`src/rtl/shifter_arbiter_if.sv`:
```
// Bundle of the two requester channels and the result channel of the
// shared shifter. The slave side is the arbiter; the master side drives
// requests and consumes results.
interface shifter_arbiter_if;
  logic        req0_valid;
  logic        req0_ready;
  logic [31:0] req0_a;
  logic [4:0]  req0_shamt;
  logic [1:0]  req0_alufn;

  logic        req1_valid;
  logic        req1_ready;
  logic [31:0] req1_a;
  logic [4:0]  req1_shamt;
  logic [1:0]  req1_alufn;

  logic        out_valid;
  logic        out_ready;
  logic [31:0] out_data;
  logic        out_id;

  modport slave (
    input  req0_valid, req0_a, req0_shamt, req0_alufn,
    input  req1_valid, req1_a, req1_shamt, req1_alufn,
    input  out_ready,
    output req0_ready, req1_ready,
    output out_valid, out_data, out_id
  );

  modport master (
    output req0_valid, req0_a, req0_shamt, req0_alufn,
    output req1_valid, req1_a, req1_shamt, req1_alufn,
    output out_ready,
    input  req0_ready, req1_ready,
    input  out_valid, out_data, out_id
  );
endinterface

```
`src/rtl/shifter_arbiter.sv`:
```
// Two requesters share one barrel shifter. A one-entry result register
// sits behind the shifter; a requester is accepted only when that
// register is free or being drained in the same cycle. Contention is
// resolved round-robin (RR_EN=1) or with requester 0 always first.
module shifter_arbiter #(
  parameter int unsigned RR_EN = 1
) (
  input logic             clk,
  input logic             rst_n,
  shifter_arbiter_if.slave bus
);

  localparam bit ROUND_ROBIN = (RR_EN != 0);

  typedef enum logic {
    EMPTY = 1'b0,
    FULL  = 1'b1
  } state_t;

  state_t      state_reg;
  state_t      state_next;
  logic        last_grant_reg;
  logic [31:0] out_data_reg;
  logic        out_id_reg;

  logic        out_valid_int;
  logic        slot_free;
  logic        grant0;
  logic        grant1;
  logic        xfer;

  logic [31:0] sel_a;
  logic [4:0]  sel_shamt;
  logic [1:0]  sel_alufn;

  logic        shift_left;
  logic        fill_bit;
  logic [31:0] a_rev;
  logic [31:0] stage_in;
  logic [31:0] right_result;
  logic [31:0] right_rev;
  logic [31:0] shift_result;

  assign out_valid_int = (state_reg == FULL);
  assign slot_free     = !out_valid_int || bus.out_ready;

  // Grant selection: a lone requester always wins; under contention the
  // requester that did not win the last transfer goes next (round-robin),
  // or requester 0 always wins (fixed priority).
  always_comb begin
    grant0 = 1'b0;
    grant1 = 1'b0;
    if (bus.req0_valid && bus.req1_valid) begin
      if (ROUND_ROBIN && !last_grant_reg) begin
        grant1 = 1'b1;
      end else begin
        grant0 = 1'b1;
      end
    end else begin
      grant0 = bus.req0_valid;
      grant1 = bus.req1_valid;
    end
  end

  // Readies are held low during reset so nothing is accepted into a
  // register that is being cleared.
  assign bus.req0_ready = rst_n && grant0 && slot_free;
  assign bus.req1_ready = rst_n && grant1 && slot_free;

  assign xfer = (bus.req0_valid && bus.req0_ready) ||
                (bus.req1_valid && bus.req1_ready);

  // Steer the granted requester's operands into the shared datapath.
  always_comb begin
    if (grant1) begin
      sel_a     = bus.req1_a;
      sel_shamt = bus.req1_shamt;
      sel_alufn = bus.req1_alufn;
    end else begin
      sel_a     = bus.req0_a;
      sel_shamt = bus.req0_shamt;
      sel_alufn = bus.req0_alufn;
    end
  end

  // The shifter only shifts right. A left shift is done by bit-reversing
  // the operand, shifting right with zero fill, and reversing back.
  assign shift_left = (sel_alufn == 2'b00);
  assign fill_bit   = sel_alufn[1] & sel_a[31];

  genvar gi;
  generate
    for (gi = 0; gi < 32; gi++) begin : g_rev
      assign a_rev[gi]     = sel_a[31 - gi];
      assign right_rev[gi] = right_result[31 - gi];
    end
  endgenerate

  assign stage_in = shift_left ? a_rev : sel_a;

  // Five log stages, stage gi shifting by 2**gi when shamt bit gi is set.
  generate
    for (gi = 0; gi < 5; gi++) begin : g_stage
      localparam int SH = 1 << gi;
      logic [31:0] q;
      if (gi == 0) begin : g_first
        assign q = sel_shamt[gi] ? {{SH{fill_bit}}, stage_in[31:SH]} : stage_in;
      end else begin : g_next
        assign q = sel_shamt[gi] ? {{SH{fill_bit}}, g_stage[gi-1].q[31:SH]}
                                 : g_stage[gi-1].q;
      end
    end
  endgenerate

  assign right_result = g_stage[4].q;
  assign shift_result = shift_left ? right_rev : right_result;

  // Result-register occupancy: a transfer always leaves it full (a new
  // result may replace one drained in the same cycle); a drain with no
  // transfer empties it.
  always_comb begin
    state_next = state_reg;
    case (state_reg)
      EMPTY: begin
        if (xfer) state_next = FULL;
      end
      FULL: begin
        if (xfer) begin
          state_next = FULL;
        end else if (bus.out_ready) begin
          state_next = EMPTY;
        end
      end
      default: state_next = EMPTY;
    endcase
  end

  // Occupancy state register; reset discards any held result at once.
  always_ff @(posedge clk or negedge rst_n) begin
    if (!rst_n) begin
      state_reg <= EMPTY;
    end else begin
      state_reg <= state_next;
    end
  end

  // Capture the result and remember the winner only on an actual transfer,
  // so stalled contention never rotates priority. After reset requester 1
  // counts as the last winner, giving requester 0 the first contention.
  always_ff @(posedge clk or negedge rst_n) begin
    if (!rst_n) begin
      out_data_reg   <= 32'h0;
      out_id_reg     <= 1'b0;
      last_grant_reg <= 1'b1;
    end else if (xfer) begin
      out_data_reg   <= shift_result;
      out_id_reg     <= grant1;
      last_grant_reg <= grant1;
    end
  end

  assign bus.out_valid = out_valid_int;
  assign bus.out_data  = out_data_reg;
  assign bus.out_id    = out_id_reg;

endmodule

```
`src/flat_wrapper.sv`:
```
// flat-port wrapper written by rule: the top's interface ports become plain ports
module shifter_arbiter_flat 
#(
  parameter int unsigned RR_EN = 1
)
  (clk, rst_n, bus_req0_valid, bus_req0_a, bus_req0_shamt, bus_req0_alufn, bus_req1_valid, bus_req1_a, bus_req1_shamt, bus_req1_alufn, bus_out_ready, bus_req0_ready, bus_req1_ready, bus_out_valid, bus_out_data, bus_out_id);
  shifter_arbiter_if bus_i ();
  input logic clk;
  input logic rst_n;
  input wire logic [$bits(bus_i.req0_valid)-1:0] bus_req0_valid;
  input wire logic [$bits(bus_i.req0_a)-1:0] bus_req0_a;
  input wire logic [$bits(bus_i.req0_shamt)-1:0] bus_req0_shamt;
  input wire logic [$bits(bus_i.req0_alufn)-1:0] bus_req0_alufn;
  input wire logic [$bits(bus_i.req1_valid)-1:0] bus_req1_valid;
  input wire logic [$bits(bus_i.req1_a)-1:0] bus_req1_a;
  input wire logic [$bits(bus_i.req1_shamt)-1:0] bus_req1_shamt;
  input wire logic [$bits(bus_i.req1_alufn)-1:0] bus_req1_alufn;
  input wire logic [$bits(bus_i.out_ready)-1:0] bus_out_ready;
  output wire logic [$bits(bus_i.req0_ready)-1:0] bus_req0_ready;
  output wire logic [$bits(bus_i.req1_ready)-1:0] bus_req1_ready;
  output wire logic [$bits(bus_i.out_valid)-1:0] bus_out_valid;
  output wire logic [$bits(bus_i.out_data)-1:0] bus_out_data;
  output wire logic [$bits(bus_i.out_id)-1:0] bus_out_id;
  assign bus_i.req0_valid = bus_req0_valid;
  assign bus_i.req0_a = bus_req0_a;
  assign bus_i.req0_shamt = bus_req0_shamt;
  assign bus_i.req0_alufn = bus_req0_alufn;
  assign bus_i.req1_valid = bus_req1_valid;
  assign bus_i.req1_a = bus_req1_a;
  assign bus_i.req1_shamt = bus_req1_shamt;
  assign bus_i.req1_alufn = bus_req1_alufn;
  assign bus_i.out_ready = bus_out_ready;
  assign bus_req0_ready = bus_i.req0_ready;
  assign bus_req1_ready = bus_i.req1_ready;
  assign bus_out_valid = bus_i.out_valid;
  assign bus_out_data = bus_i.out_data;
  assign bus_out_id = bus_i.out_id;
  shifter_arbiter #(.RR_EN(RR_EN)) u_core (.clk(clk), .rst_n(rst_n), .bus(bus_i));
endmodule
```
`config.mk`:
```
export PLATFORM = asap7
export DESIGN_NAME = shifter_arbiter_flat
export DESIGN_NICKNAME = d
export VERILOG_FILES = /design/src/rtl/shifter_arbiter_if.sv /design/src/rtl/shifter_arbiter.sv /design/src/flat_wrapper.sv
export SDC_FILE = /design/constraint.sdc
export NUM_CORES = 1
export LEC_CHECK = 0
export BUFFER_PORTS_ARGS = -buffer_cell BUFx4_ASAP7_75t_R
export CAP_MARGIN = 20
export CELL_PAD_IN_SITES_DETAIL_PLACEMENT = 0
export CELL_PAD_IN_SITES_GLOBAL_PLACEMENT = 1
export CORE_MARGIN = 1
export CORE_UTILIZATION = 45
export CORNER = TC
export CTS_CLUSTER_SIZE = 28
export DETAILED_ROUTE_END_ITERATION = 12
export PLACE_DENSITY = 0.85
export SYNTH_ARGS = -nofsm -noshare
export SYNTH_HDL_FRONTEND = slang
export SYNTH_SLANG_ARGS = --single-unit
```
`constraint.sdc`:
```
# times in ps, capacitances in fF
create_clock -name clk -period 450 [get_ports clk]
set_input_delay 67.5 -clock clk [delete_from_list [all_inputs] [get_ports clk]]
set_output_delay 67.5 -clock clk [all_outputs]
set_load 0.5 [all_outputs]
```
Yosys cells after proc, flatten, opt, wreduce, memory -nomap -nowiden
Cells that the tools add are included.

Output and inout port bits: 36. Input bits: 83. Register bits: 35.

Reduce and logical (&&, ||, !) cells: 11. Bitwise logic cells: 2. Muxes and demuxes: 18.

Operator list (count): 32-bit two-way mux (8); 1-bit logical AND (7); 1-bit two-way mux (7); 5-bit two-way mux (1); 2-bit zero test (1); 1-bit logical OR (2); 2-bit two-way mux (1); 1-bit one-hot mux with 2 select lines (1); 1-bit bitwise AND (1); 1-bit zero test (1); 1-bit NOT (1).

Longest topological paths before layout
Gate-level depths: netlist of run 1.

Word-level depth: 11. Mapped depth: 13.

Least setup slack after synthesis of run 1
OpenSTA, ideal clock, no wires.

Kind: input to register. Start: in bus_req1_valid. End: reg u_core.out_data_reg[6] (netlist: u_core.bus.out_data[6]). Arrival: 398.1 ps. Stages: 12. Slack: 43.4 ps. Data required time: 441.5 ps. Path buffers: 3. Path through: BUFx6f > INVx5 > AO21x2 > BUFx6f > BUFx12f > OR3x1 > OA211x2 > AO22x1 > OR3x1 > OA211x2 > AO211x2 > OA211x2.

Word-level cells in the longest chain between the ends: 11.

RTL lines: start: declaration (line flat_wrapper.sv:14) `input wire logic [$bits(bus_i.req1_valid)-1:0] bus_req1_valid;`; 1-bit logical AND (line shifter_arbiter.sv:53) `if (bus.req0_valid && bus.req1_valid) begin`; 1-bit two-way mux (line shifter_arbiter.sv:53); 2-bit two-way mux (line shifter_arbiter.sv:75) `if (grant1) begin`; 2-bit zero test (line shifter_arbiter.sv:88) `assign shift_left = (sel_alufn == 2'b00);`; 32-bit two-way mux (line shifter_arbiter.sv:99) `assign stage_in = shift_left ? a_rev : sel_a;`; 32-bit two-way mux (line shifter_arbiter.sv:107) `assign q = sel_shamt[gi] ? {{SH{fill_bit}}, stage_in[31:SH]} : stage_in;`; 32-bit two-way mux (4 in series) (line shifter_arbiter.sv:109) `assign q = sel_shamt[gi] ? {{SH{fill_bit}}, g_stage[gi-1].q[31:SH]}`; 32-bit two-way mux (line shifter_arbiter.sv:116) `assign shift_result = shift_left ? right_rev : right_result;`; end signal: assignment (line shifter_arbiter.sv:156) `out_data_reg <= shift_result;`; end: declaration (line shifter_arbiter.sv:23) `logic [31:0] out_data_reg;`.

Several ways; a longest one is shown, not always the timed one. A chain may end at the register's enable or synchronous reset.

Worst setup path in the final report of run 1
Start: reg u_core.last_grant_reg. End: reg u_core.out_data_reg[23] (netlist: u_core.bus.out_data[23]).

Word-level cells in the longest chain between the ends: 11.

RTL lines: start: declaration (line shifter_arbiter.sv:22) `logic last_grant_reg;`; start signal: assignment (line shifter_arbiter.sv:158) `last_grant_reg <= grant1;`; 1-bit two-way mux (line shifter_arbiter.sv:54) `if (ROUND_ROBIN && !last_grant_reg) begin`; 1-bit two-way mux (line shifter_arbiter.sv:53); 2-bit two-way mux (line shifter_arbiter.sv:75); 2-bit zero test (line shifter_arbiter.sv:88); 32-bit two-way mux (line shifter_arbiter.sv:99); 32-bit two-way mux (line shifter_arbiter.sv:107); 32-bit two-way mux (4 in series) (line shifter_arbiter.sv:109); 32-bit two-way mux (line shifter_arbiter.sv:116).

Several ways; a longest one is shown, not always the timed one.

==> results by group, run 1 <==
Setup path
  • CP Class: reg -> reg
  • Worst Path Required: roughly 500 ps
  • Reg2Reg Depth: 10
  • Crit path DAT: a little under 500 ps
  • Critical path launch point type: flip-flop
  • Crit-path max FO: 21
  • CP endpoint kind: flip-flop

Finish
  • Share of post-route cells with drive strength above 1: 0.444
  • Largest register FFs: 32
  • P&R area growth vs syn: 22.2%
  • Fin area: about 110 sq um
  • FILL cells: 1138
  • Final Util: 0.556
  • Non-Filler Instances: 1076
  • # diodes: 0
  • Final nets: ~1100

Clock network
  • Clk root buf: BUFx4
  • H-tree depth: 2
  • # clock sinks: 35
  • Post-CTS Resized: 0
  • Max Root-Sink Buffers: 2
  • CTS Buf Count: 5
  • Worst-path clk slew: 24 ps
  • Worst-Skew Late Latency: approximately 57 ps
  • TritonCTS clock tree: built
  • Hold-fix buffers, CTS: 0

Placed design
  • Placed Cells incl. Taps: 1065
  • Placed Area: between 100 and 150 sq um
  • RD Place Congestion: 0.644
  • Pre-CTS setup slack: 6.71 ps
  • Hpwl dp: ~2300 um
  • IO buf count: about 120

Floorplanning
  • Initial Util: 0.455
  • Full die area: between 200 and 300 sq um
  • Die X: around 16 um
  • Core box area: about 200 sq um
  • IO Pins: ~120
  • Chip height: 16.2 um
  • Cell row count: 52

Detailed routing
  • M2 WL: 976 um
  • M3 wire length: 1280 um
  • Vias per cell: 8.23
  • Initial DRC Count: 320
  • Total Wirelength: 2700 um
  • M4 wire len: 354 um
  • Vias: a little under 9000
  • Wirelength per Cell: approximately 2.5 um
  • Drc violations: 0
  • Drt first pass iters: 4
  • Routed Antenna Nets: 0

Synthesis
  • Top cell type's share of synthesized area: 0.147
  • Top FF cell, synth: DFFASRHQNx1
  • #FFs+latches synth: 35
  • Simple-gate share of the synthesized area: 0.311
  • Ys async rst share: 1.00
  • Mapped cell area: 90.5 sq um
  • Largest family of logic cells by synthesized area: compound AO/OA/AOI/OAI gates
  • Seq/Total Area, Yosys: 0.147
  • Cell taking the most area after synthesis: DFFASRHQNx1
  • Post-synthesis compound-gate area fraction: 0.454
  • Post-synthesis cell count: between 700 and 800
  • Largest cells by area after synthesis: DFFASRHQNx1 (15%), NAND2x1 (7.8%), OA211x2 (7.1%)
  • Synth cell types: 46
  • XOR/XNOR Fraction of Synth Area: 0.00177
  • Adder-Cell Fraction of Synth Area: 0
  • Yosys Warn Count: 1
  • Synth Area per Inst: ~0.11 sq um

STA
  • Final setup viols: 0
  • Hold Vio Cnt, Final: 0
  • Final Worst Setup Slack: approximately 6.6 ps
  • Final Critical Period: between 400 and 500 ps
  • Post-route setup TNS: 0 ps
  • Clock Skew: 3.63 ps
  • FMAX: 2260 MHz
  • Slew @ Worst Pin: 116 ps
  • Slew headroom: 0.637
  • Period utilization: 0.985
  • WHS: between 20 and 25 ps
  • RSZ-0062 raised after global routing: no
  • Max Slew Vio Count: 0

Power
  • P_leak: between 80 and 90 nW
  • Pwr Density: roughly 7700 mW/mm^2
  • Total Power: 0.852 mW
  • Max IR drop VDD: 2.25 mV

Global route
  • Grt total ovfl: 0
  • Gr usage total: 0.121
  • Largest net degree at the start of global routing: 36
  • First-pass GRT wire length: 4130 um
  • Vias in the first global route: between 7000 and 8000

Hold path
  • Worst min-delay path class: in -> reg
  • Hold depth: 2

Flow run
  • Max Cap Viol: 0

Status
  • Status: finished clean
==> power breakdown <==
part / switching [mW] / internal (mW) / total (mW)
logic: 0.305 / 0.324 / 0.630
registers: 0.0162 / 0.149 / 0.165
clock network: 0.0346 / 0.0230 / 0.0576
==> final timing paths <==
path                                                     start                                  end  slack [ps]
setup reg to reg             u_core.last_grant_reg$_DFFE_PN1P_  u_core.bus.out_data[23]$_DFFE_PN0P_           7
hold / removal                                   bus_out_ready       u_core.bus.out_valid$_DFF_PN0_          23
setup / recovery             u_core.last_grant_reg$_DFFE_PN1P_  u_core.bus.out_data[23]$_DFFE_PN0P_           7
max in group asynchronous                                rst_n    u_core.last_grant_reg$_DFFE_PN1P_         360
min in group asynchronous                                rst_n       u_core.bus.out_valid$_DFF_PN0_          39
hold reg to reg            u_core.bus.out_data[29]$_DFFE_PN0P_  u_core.bus.out_data[29]$_DFFE_PN0P_          56
==> what timing repair did <==
action	in CTS	in global routing
setup buffers	0	3
endpoints found under the hold margin	0	0
endpoints found under the setup margin	0	3
==> routing by layer <==
metal / track usage / up-vias / part of all wire
M7: 0 / - / 0
M6: 0 / 0 / 0
M5: 0.0316 / 0 / 0.034
M4: 0.0308 / 76 / 0.13
M3: 0.242 / 752 / 0.47
M2: 0.285 / 4698 / 0.36
M1: - / 3328 / -
==> final cells by class <==
class	count	area [sq um]	area share
Inverter	46	2.13	0.0193
Tie cell	35	1.53	0.0139
Sequential cell	35	13.3	0.120
Multi-Input combinational cell	644	69.4	0.628
Clock buffer	5	0.510	0.00462
Timing Repair Buffer	204	20.4	0.185
Tap cell	104	3.03	0.0274
Clock inverter	3	0.233	0.00211
==> cells in the mapped netlist (all sizes together) (3+ instances only) <==
cell and number:
OA22 8, INV 46, NAND3 4, AO221 9
BUF 66, AO211 4, OAI22 8, AO22 24
OAI21 14, OR4 7, NOR2 21, OA31 3
AO33 4, NAND2 81, AO21 75, OA21 40
AO32 22, AOI22 11, OR3 66, OA221 5
OR2 36, AND5 6, OA33 5, AND2 46
OA211 55, AOI221 8, AOI21 23, AND4 8
AOI211 12, OA222 4, NOR3 5, DFFASRHQN 35
AND3 27
==> worst max-delay path, cell delays in order, from the launching register on <==
cell and delay [ps]:
DFFASRHQNx1 85, BUFx6f 37, OA21x2 30, BUFx6f 25
OA211x2 47, NOR2x2 24, AOI22x1 30, AO33x2 53
AO221x1 38, OA21x2 28, AO32x1 32
==> logic make-up (layout without fill, tap and decap cells) <==
kind of cell	Yosys count	count (layout)
other	1	35
XOR/XNOR	1	1
AO/OA/AOI/OAI	335	335
buffers and inverters	112	258
flip-flops	35	35
AND/OR/NAND/NOR	308	308
==> layout by cell type, fill, tap and decap left out, types with 9 or more instances in the layout <==
cell type / synthesis / routed
BUFx3: 12 / 71
OR3x1: 66 / 66
OA21x2: 40 / 40
NAND2x1: 81 / 81
OR2x2: 36 / 36
DFFASRHQNx1: 35 / 35
AO32x1: 22 / 22
AO221x1: 9 / 9
INVx1: 44 / 44
OA211x2: 55 / 55
AOI211x1: 12 / 12
BUFx6f: 4 / 15
AO21x1: 73 / 73
BUFx4: 0 / 123
OAI21x1: 14 / 14
AOI22x1: 11 / 11
NOR2x1: 20 / 20
AO22x1: 21 / 21
TIEHIx1: 1 / 35
AND2x2: 45 / 45
AND3x1: 27 / 27
AOI21x1: 23 / 23
No activity file was read; power rests on OpenSTA's default activity.
==> inputs of run 2 (changes only) <==
--- a/config.mk
+++ b/config.mk
@@ -7,14 +7,12 @@
 export LEC_CHECK = 0
 export BUFFER_PORTS_ARGS = -buffer_cell BUFx4_ASAP7_75t_R
 export CAP_MARGIN = 20
-export CELL_PAD_IN_SITES_DETAIL_PLACEMENT = 0
-export CELL_PAD_IN_SITES_GLOBAL_PLACEMENT = 1
 export CORE_MARGIN = 1
 export CORE_UTILIZATION = 45
 export CORNER = TC
 export CTS_CLUSTER_SIZE = 28
 export DETAILED_ROUTE_END_ITERATION = 12
-export PLACE_DENSITY = 0.85
+export PLACE_DENSITY = 0.69
 export SYNTH_ARGS = -nofsm -noshare
 export SYNTH_HDL_FRONTEND = slang
 export SYNTH_SLANG_ARGS = --single-unit
==> run 2 against run 1 <==
Against the previous run:
- clock power is 20% higher
- maximum frequency is 0.32% higher
- power is 0.39% lower
- non-clock buffer count is 26 lower
- highest routed layer unchanged
- first-iteration DRC count is 53% lower
- wire length hardly changed
- sequential share of layout area is 0.23 points higher
- cell count is 2.4% lower
- clock skew is 0.77 ps lower
==> results by group, run 2 (synthesis gave the netlist of run 1 again) <==
Detailed routing
  • Drc violations: 0 (unchanged)
  • Total Wirelength: 2700 um (about the same)
  • Vias per cell: 8.41 (+2.2%)
  • Initial DRC Count: 151 (-53%)
  • M2 WL: 932 um (-4.5%)
  • Routed Antenna Nets: 0 (unchanged)
  • Drt first pass iters: 4 (unchanged)
  • M4 wire len: 350 um (-1.1%)
  • M3 wire length: 1340 um (+4.9%)
  • Wirelength per Cell: 2.58 um (+2.6%)
  • Vias: 8832 (-0.25%)

Placed design
  • IO buf count: 118 (unchanged)
  • RD Place Congestion: 0.624 (-3.0%)
  • Placed Area: 107 sq um (-2.0%)
  • Hpwl dp: 2260 um (-0.35%)

Floorplanning
  • Cell row count: 52 (unchanged)
  • Full die area: 262 sq um (unchanged)
  • Initial Util: 0.455 (unchanged)
  • IO Pins: 119 (unchanged)
  • Die X: 16.2 um (unchanged)
  • Core box area: 199 sq um (unchanged)
  • Chip height: 16.2 um (unchanged)

Finish
  • Fin area: 108 sq um (-1.9%)
  • P&R area growth vs syn: 19.8%
  • Largest register FFs: 32 (unchanged)
  • FILL cells: 1150 (+1.1%)
  • Commonest non-fill, non-tap cell in the layout: BUFx4
  • Most frequent cells in the layout: BUFx4 (123), NAND2x1 (81), AO21x1 (73)
  • Share of post-route cells with drive strength above 1: 0.429 (-0.0153)
  • # diodes: 0 (unchanged)
  • Final nets: 1028 (-2.5%)

Status
  • Status: finished clean

STA
  • Slew @ Worst Pin: 116 ps (-0.208 ps)
  • Final Critical Period: 442 ps (-1.40 ps)
  • FMAX: 2260 MHz (+0.32%)
  • WHS: 25.2 ps (+2.09 ps)
  • Hold Vio Cnt, Final: 0 (unchanged)
  • Clock Skew: 2.87 ps (-0.767 ps)
  • Period utilization: 0.982 (-0.00311)
  • Final setup viols: 0 (unchanged)
  • Max Slew Vio Count: 0 (unchanged)
  • Slew headroom: 0.638 (+0.000650)

Power
  • P_leak: 84.5 nW (-3.2%)
  • Pwr Density: 7830 mW/mm^2 (+1.6%)
  • Max IR drop VDD: 2.42 mV (+7.5%)

Global route
  • Largest net degree at the start of global routing: 36 (unchanged)
  • First-pass GRT wire length: 4090 um (-0.92%)
  • Vias in the first global route: 7675 (-0.38%)
  • Gr usage total: 0.121 (-0.000685)
  • Grt total ovfl: 0 (unchanged)

Clock network
  • Hold-fix buffers, CTS: 0 (unchanged)
  • Max Root-Sink Buffers: 2 (unchanged)
  • TritonCTS clock tree: built
  • Worst-path clk slew: 22 ps (-2 ps)
  • # clock sinks: 35 (unchanged)
  • H-tree depth: 2 (unchanged)
  • Clk root buf: BUFx4
  • CTS Buf Count: 5 (unchanged)
  • Worst-Skew Late Latency: 56 ps (about the same)

Setup path
  • CP endpoint kind: flip-flop
  • Reg2Reg Depth: 12 (+2)
  • Critical path launch point type: flip-flop
  • Most frequent CP cell: BUFx3
  • Worst Path Required: 503 ps (about the same)
  • CP delay by family, top: compound AO/OA/AOI/OAI gates
  • FF-to-FF setup slack: 8 ps (about the same)
  • Slowest cell on the critical path: DFFASRHQNx1
  • Crit path cell chain: BUFx3, INVx5, AO21x2, BUFx6f, BUFx3, AO21x1, AND2x2, AOI22x1, AO33x2, AO221x1, OA21x2, AO32x1
  • Crit-path max FO: 17 (-19%)
  • Crit path DAT: 495 ps (about the same)
  • CP bufs+invs: 4 (+2)
  • CP Class: reg -> reg
  • Crit-path max cell delay: 66 ps (-19 ps)
  • Critical R2R Capture: u_core.bus.out_data[23]$_DFFE_PN0P_
  • Reg-to-Reg Start: u_core.last_grant_reg$_DFFE_PN1P_

Hold path
  • HP Start: bus_out_ready
  • Hold EP: u_core.bus.out_valid$_DFF_PN0_
  • Hold depth: 2 (unchanged)
  • Worst min-delay path class: in -> reg

Flow run
  • Max Cap Viol: 0 (unchanged)
[run 2: timing repair]
action,in CTS,in global routing
resized for setup,0,0
setup buffers,0,1
setup endpoints to repair,0,2
[run 2: cell type report]
type | count | area (sq um) | share of cell area
repair buffers | 178 | 18.1 | 0.167
clock inverters | 1 | 0.0729 | 0.000672
inverters | 46 | 2.13 | 0.0196
well taps | 104 | 3.03 | 0.0280
multi-input cells | 644 | 69.4 | 0.640
flip-flops and latches | 35 | 13.3 | 0.122
clock buffers | 7 | 0.889 | 0.00820
tie cells | 35 | 1.53 | 0.0141
[run 2: how the worst max path moves through the flow]
stage          slack, ps  depth (start not counted)                         startpoint                                  end
4_1_cts                8                         10  u_core.last_grant_reg$_DFFE_PN1P_   u_core.bus.out_data[6]$_DFFE_PN0P_
5_1_grt             -0.7                         12  u_core.last_grant_reg$_DFFE_PN1P_  u_core.bus.out_data[23]$_DFFE_PN0P_
3_5_place_dp           3                         12                     bus_req1_valid  u_core.bus.out_data[17]$_DFFE_PN0P_
2_1_floorplan         43                         12                     bus_req1_valid   u_core.bus.out_data[6]$_DFFE_PN0P_
6_report               8                         12  u_core.last_grant_reg$_DFFE_PN1P_  u_core.bus.out_data[23]$_DFFE_PN0P_
3_3_place_gp           8                         12                     bus_req1_valid  u_core.bus.out_data[17]$_DFFE_PN0P_
[run 2: routing by layer]
layer / vias up / GRT usage / part of all wire
M1: 3276 / - / -
M3: 758 / 0.256 / 0.50
M6: 0 / 0 / 0
M5: 0 / 0.0270 / 0.030
M4: 83 / 0.0344 / 0.13
M7: - / 0 / 0
M2: 4715 / 0.266 / 0.34
[run 2: power by group]
| group | switching (mW) | leakage [nW] | total (mW) | internal (mW) |
|---|---|---|---|---|
| clock | 0.0318 | 1.22 | 0.0694 | 0.0376 |
| combinational | 0.304 | 77.0 | 0.616 | 0.311 |
| sequential | 0.0151 | 6.21 | 0.164 | 0.149 |
| total | 0.351 | 84.5 | 0.849 | 0.498 |
[run 2: stage by stage]
stage	setup slack, ps	instances	TNS [ps]	utilization	power (mW)
after global placement	7.69	1041	0	0.541	0.774
after floorplan	43.4	826	0	-	0.606
final	7.98	1050	0	0.546	0.849
after CTS	7.98	1049	0	0.545	0.846
after global routing	-0.659	1050	-1.41	0.546	0.878
after detailed placement	2.56	1041	0	0.541	0.777
==> inputs of run 3 (changes only) <==
--- a/config.mk
+++ b/config.mk
@@ -8,11 +8,10 @@
 export BUFFER_PORTS_ARGS = -buffer_cell BUFx4_ASAP7_75t_R
 export CAP_MARGIN = 20
 export CORE_MARGIN = 1
-export CORE_UTILIZATION = 45
+export CORE_UTILIZATION = 39
 export CORNER = TC
-export CTS_CLUSTER_SIZE = 28
 export DETAILED_ROUTE_END_ITERATION = 12
-export PLACE_DENSITY = 0.69
+export PLACE_DENSITY = 0.61
 export SYNTH_ARGS = -nofsm -noshare
 export SYNTH_HDL_FRONTEND = slang
 export SYNTH_SLANG_ARGS = --single-unit
==> run 3 against run 2 <==
Against the previous run:
- flip-flop and latch count unchanged
- maximum frequency grew 0.91%
- largest cell class unchanged
- wire length is 5.7% higher
- clock power fell by 4.6%
- hold slack got worse by 1.4 ps
- cell count is 1.8% higher
- critical path type unchanged
- critical path depth fell by 1
- register-to-register slack better by 4 ps
- largest power group unchanged
- power is 1.2% higher
- utilization decreased by 6.5 points
==> results by group, run 3 (synthesis gave the netlist of run 1 again) <==
STA
  • Slew @ Worst Pin: 112 ps (-3.70 ps)
  • Final Worst Setup Slack: 12.0 ps (+3.97 ps)
  • Final setup viols: 0 (unchanged)
  • Period utilization: 0.973 (-0.00883)
  • Clock Skew: 3.10 ps (+0.237 ps)
  • Final Critical Period: 438 ps (-3.97 ps)
  • RSZ-0062 raised after global routing: no
  • Hold Vio Cnt, Final: 0 (unchanged)
  • Slew headroom: 0.650 (+0.0116)
  • FMAX: 2280 MHz (+0.91%)
  • Max Slew Vio Count: 0 (unchanged)

Clock network
  • Max Root-Sink Buffers: 2 (unchanged)
  • Worst-Skew Late Latency: 57 ps (about the same)
  • Hold-fix buffers, CTS: 0 (unchanged)
  • CTS Buf Count: 5 (unchanged)
  • Worst-path clk slew: 23 ps (+2 ps)
  • # clock sinks: 35 (unchanged)
  • H-tree depth: 2 (unchanged)
  • Clk root buf: BUFx4
  • TritonCTS clock tree: built

Floorplanning
  • Full die area: 297 sq um (+13%)
  • Die X: 17.2 um (+6.5%)
  • Initial Util: 0.394 (-0.0611)
  • Cell row count: 56 (+7.7%)
  • IO Pins: 119 (unchanged)
  • Chip height: 17.2 um (+6.5%)
  • Core box area: 229 sq um (+16%)

Finish
  • Share of post-route cells with drive strength above 1: 0.436 (+0.00656)
  • Commonest non-fill, non-tap cell in the layout: BUFx4
  • # diodes: 0 (unchanged)
  • Fin area: 110 sq um (+1.7%)
  • Final Util: 0.480 (-0.0654)
  • Largest register FFs: 32 (unchanged)
  • Most frequent cells in the layout: BUFx4 (123), NAND2x1 (81), AO21x1 (73)
  • P&R area growth vs syn: 21.8%
  • Final nets: 1039 (+1.1%)

Setup path
  • CP delay by family, top: compound AO/OA/AOI/OAI gates
  • CP bufs+invs: 3 (-1)
  • Crit path cell chain: BUFx4f, OA21x2, BUFx6f, AND2x2, AOI21x1, BUFx6f, AND2x2, AO33x2, AOI21x1, AOI22x1, AO32x1
  • Crit-path max cell delay: 80 ps (+14 ps)
  • Critical path launch point type: flip-flop
  • Crit path DAT: 477 ps (-18 ps)
  • Slowest cell on the critical path: DFFASRHQNx1
  • Crit-path max FO: 20 (+3)
  • CP Class: reg -> reg
  • CP endpoint kind: flip-flop
  • Worst Path Required: 489 ps (-14 ps)

Power
  • Total Power: 0.859 mW (+1.2%)
  • P_leak: 87.0 nW (+3.0%)
  • Max IR drop VDD: 2.31 mV (-4.4%)
  • Pwr Density: 7790 mW/mm^2 (-0.47%)

Detailed routing
  • Drc violations: 0 (unchanged)
  • Total Wirelength: 2860 um (+5.7%)
  • Wirelength per Cell: 2.67 um (+3.8%)
  • Initial DRC Count: 256 (+70%)
  • Routed Antenna Nets: 0 (unchanged)
  • Vias per cell: 8.30 (-1.4%)
  • Vias: 8868 (+0.41%)
  • M3 wire length: 1380 um (+2.7%)
  • M4 wire len: 306 um (-13%)
  • Drt first pass iters: 6 (+2)
  • M2 WL: 1100 um (+18%)

Global route
  • Vias in the first global route: 7590 (-1.1%)
  • Largest net degree at the start of global routing: 36 (unchanged)
  • Gr usage total: 0.113 (-0.00792)
  • Grt total ovfl: 0 (unchanged)
  • First-pass GRT wire length: 4300 um (+5.0%)

Status
  • Status: finished clean

Placed design
  • Hpwl dp: 2390 um (+5.9%)
  • Pre-CTS setup slack: -1.94 ps (-4.50 ps)
  • IO buf count: 118 (unchanged)
  • RD Place Congestion: 0.646 (+3.6%)
  • Placed Area: 109 sq um (+1.7%)

Flow run
  • Max Cap Viol: 0 (unchanged)

Hold path
  • Worst min-delay path class: in -> reg
==> run 3: worst paths after layout <==
kind                                                            end  depth (start not counted)  slack [ps]                                 from
worst max-delay path             u_core.bus.out_data[4]$_DFFE_PN0P_                         11          12    u_core.last_grant_reg$_DFFE_PN1P_
worst min-delay path                 u_core.bus.out_valid$_DFF_PN0_                          2          24                        bus_out_ready
worst max register to register   u_core.bus.out_data[4]$_DFFE_PN0P_                         11          12    u_core.last_grant_reg$_DFFE_PN1P_
worst min register to register  u_core.bus.out_data[15]$_DFFE_PN0P_                          1          57  u_core.bus.out_data[15]$_DFFE_PN0P_
max in group asynchronous         u_core.last_grant_reg$_DFFE_PN1P_                          2         340                                rst_n
min in group asynchronous       u_core.bus.out_data[11]$_DFFE_PN0P_                          2          44                                rst_n
==> run 3: area by class of cell <==
type	instances	area [sq um]
Tap cell	112	3.27
Fill cell	1308	119
Clock buffer	6	0.714
Multi-Input combinational cell	644	69.4
Inverter	46	2.13
Timing Repair Buffer	189	19.7
Clock inverter	2	0.175
Sequential cell	35	13.3
Tie cell	35	1.53
==> run 3: stage by stage <==
| stage | cells | TNS, ps | hold slack [ps] |
|---|---|---|---|
| final | 1069 | 0 | 23.8 |
| after floorplan | 826 | 0 | 40.8 |
| after detailed placement | 1060 | -1.94 | 57.7 |
| after CTS | 1068 | 0 | 22.9 |
| after global placement | 1060 | -3.77 | 57.0 |
| after global routing | 1069 | 0 | 21.8 |
==> run 3: repair_timing <==
item | CTS | global route
resized for setup | 0 | 1
setup endpoints to repair | 0 | 1
setup buffers | 0 | 1
endpoints found under the hold margin | 0 | 0
==> run 3: routing by layer <==
| layer | track usage | part of all wire |
|---|---|---|
| M2 | 0.272 | 0.38 |
| M3 | 0.225 | 0.48 |
| M5 | 0.0231 | 0.026 |
| M4 | 0.0265 | 0.11 |
| M7 | 0 | 0 |
| M6 | 0 | 0.00035 |
==> run 3: power by group <==
group          switching (mW)  total (mW)  internal, mW
combinational           0.309       0.628         0.320
clock                  0.0345      0.0662        0.0317
sequential             0.0156       0.164         0.149
total                   0.359       0.859         0.500
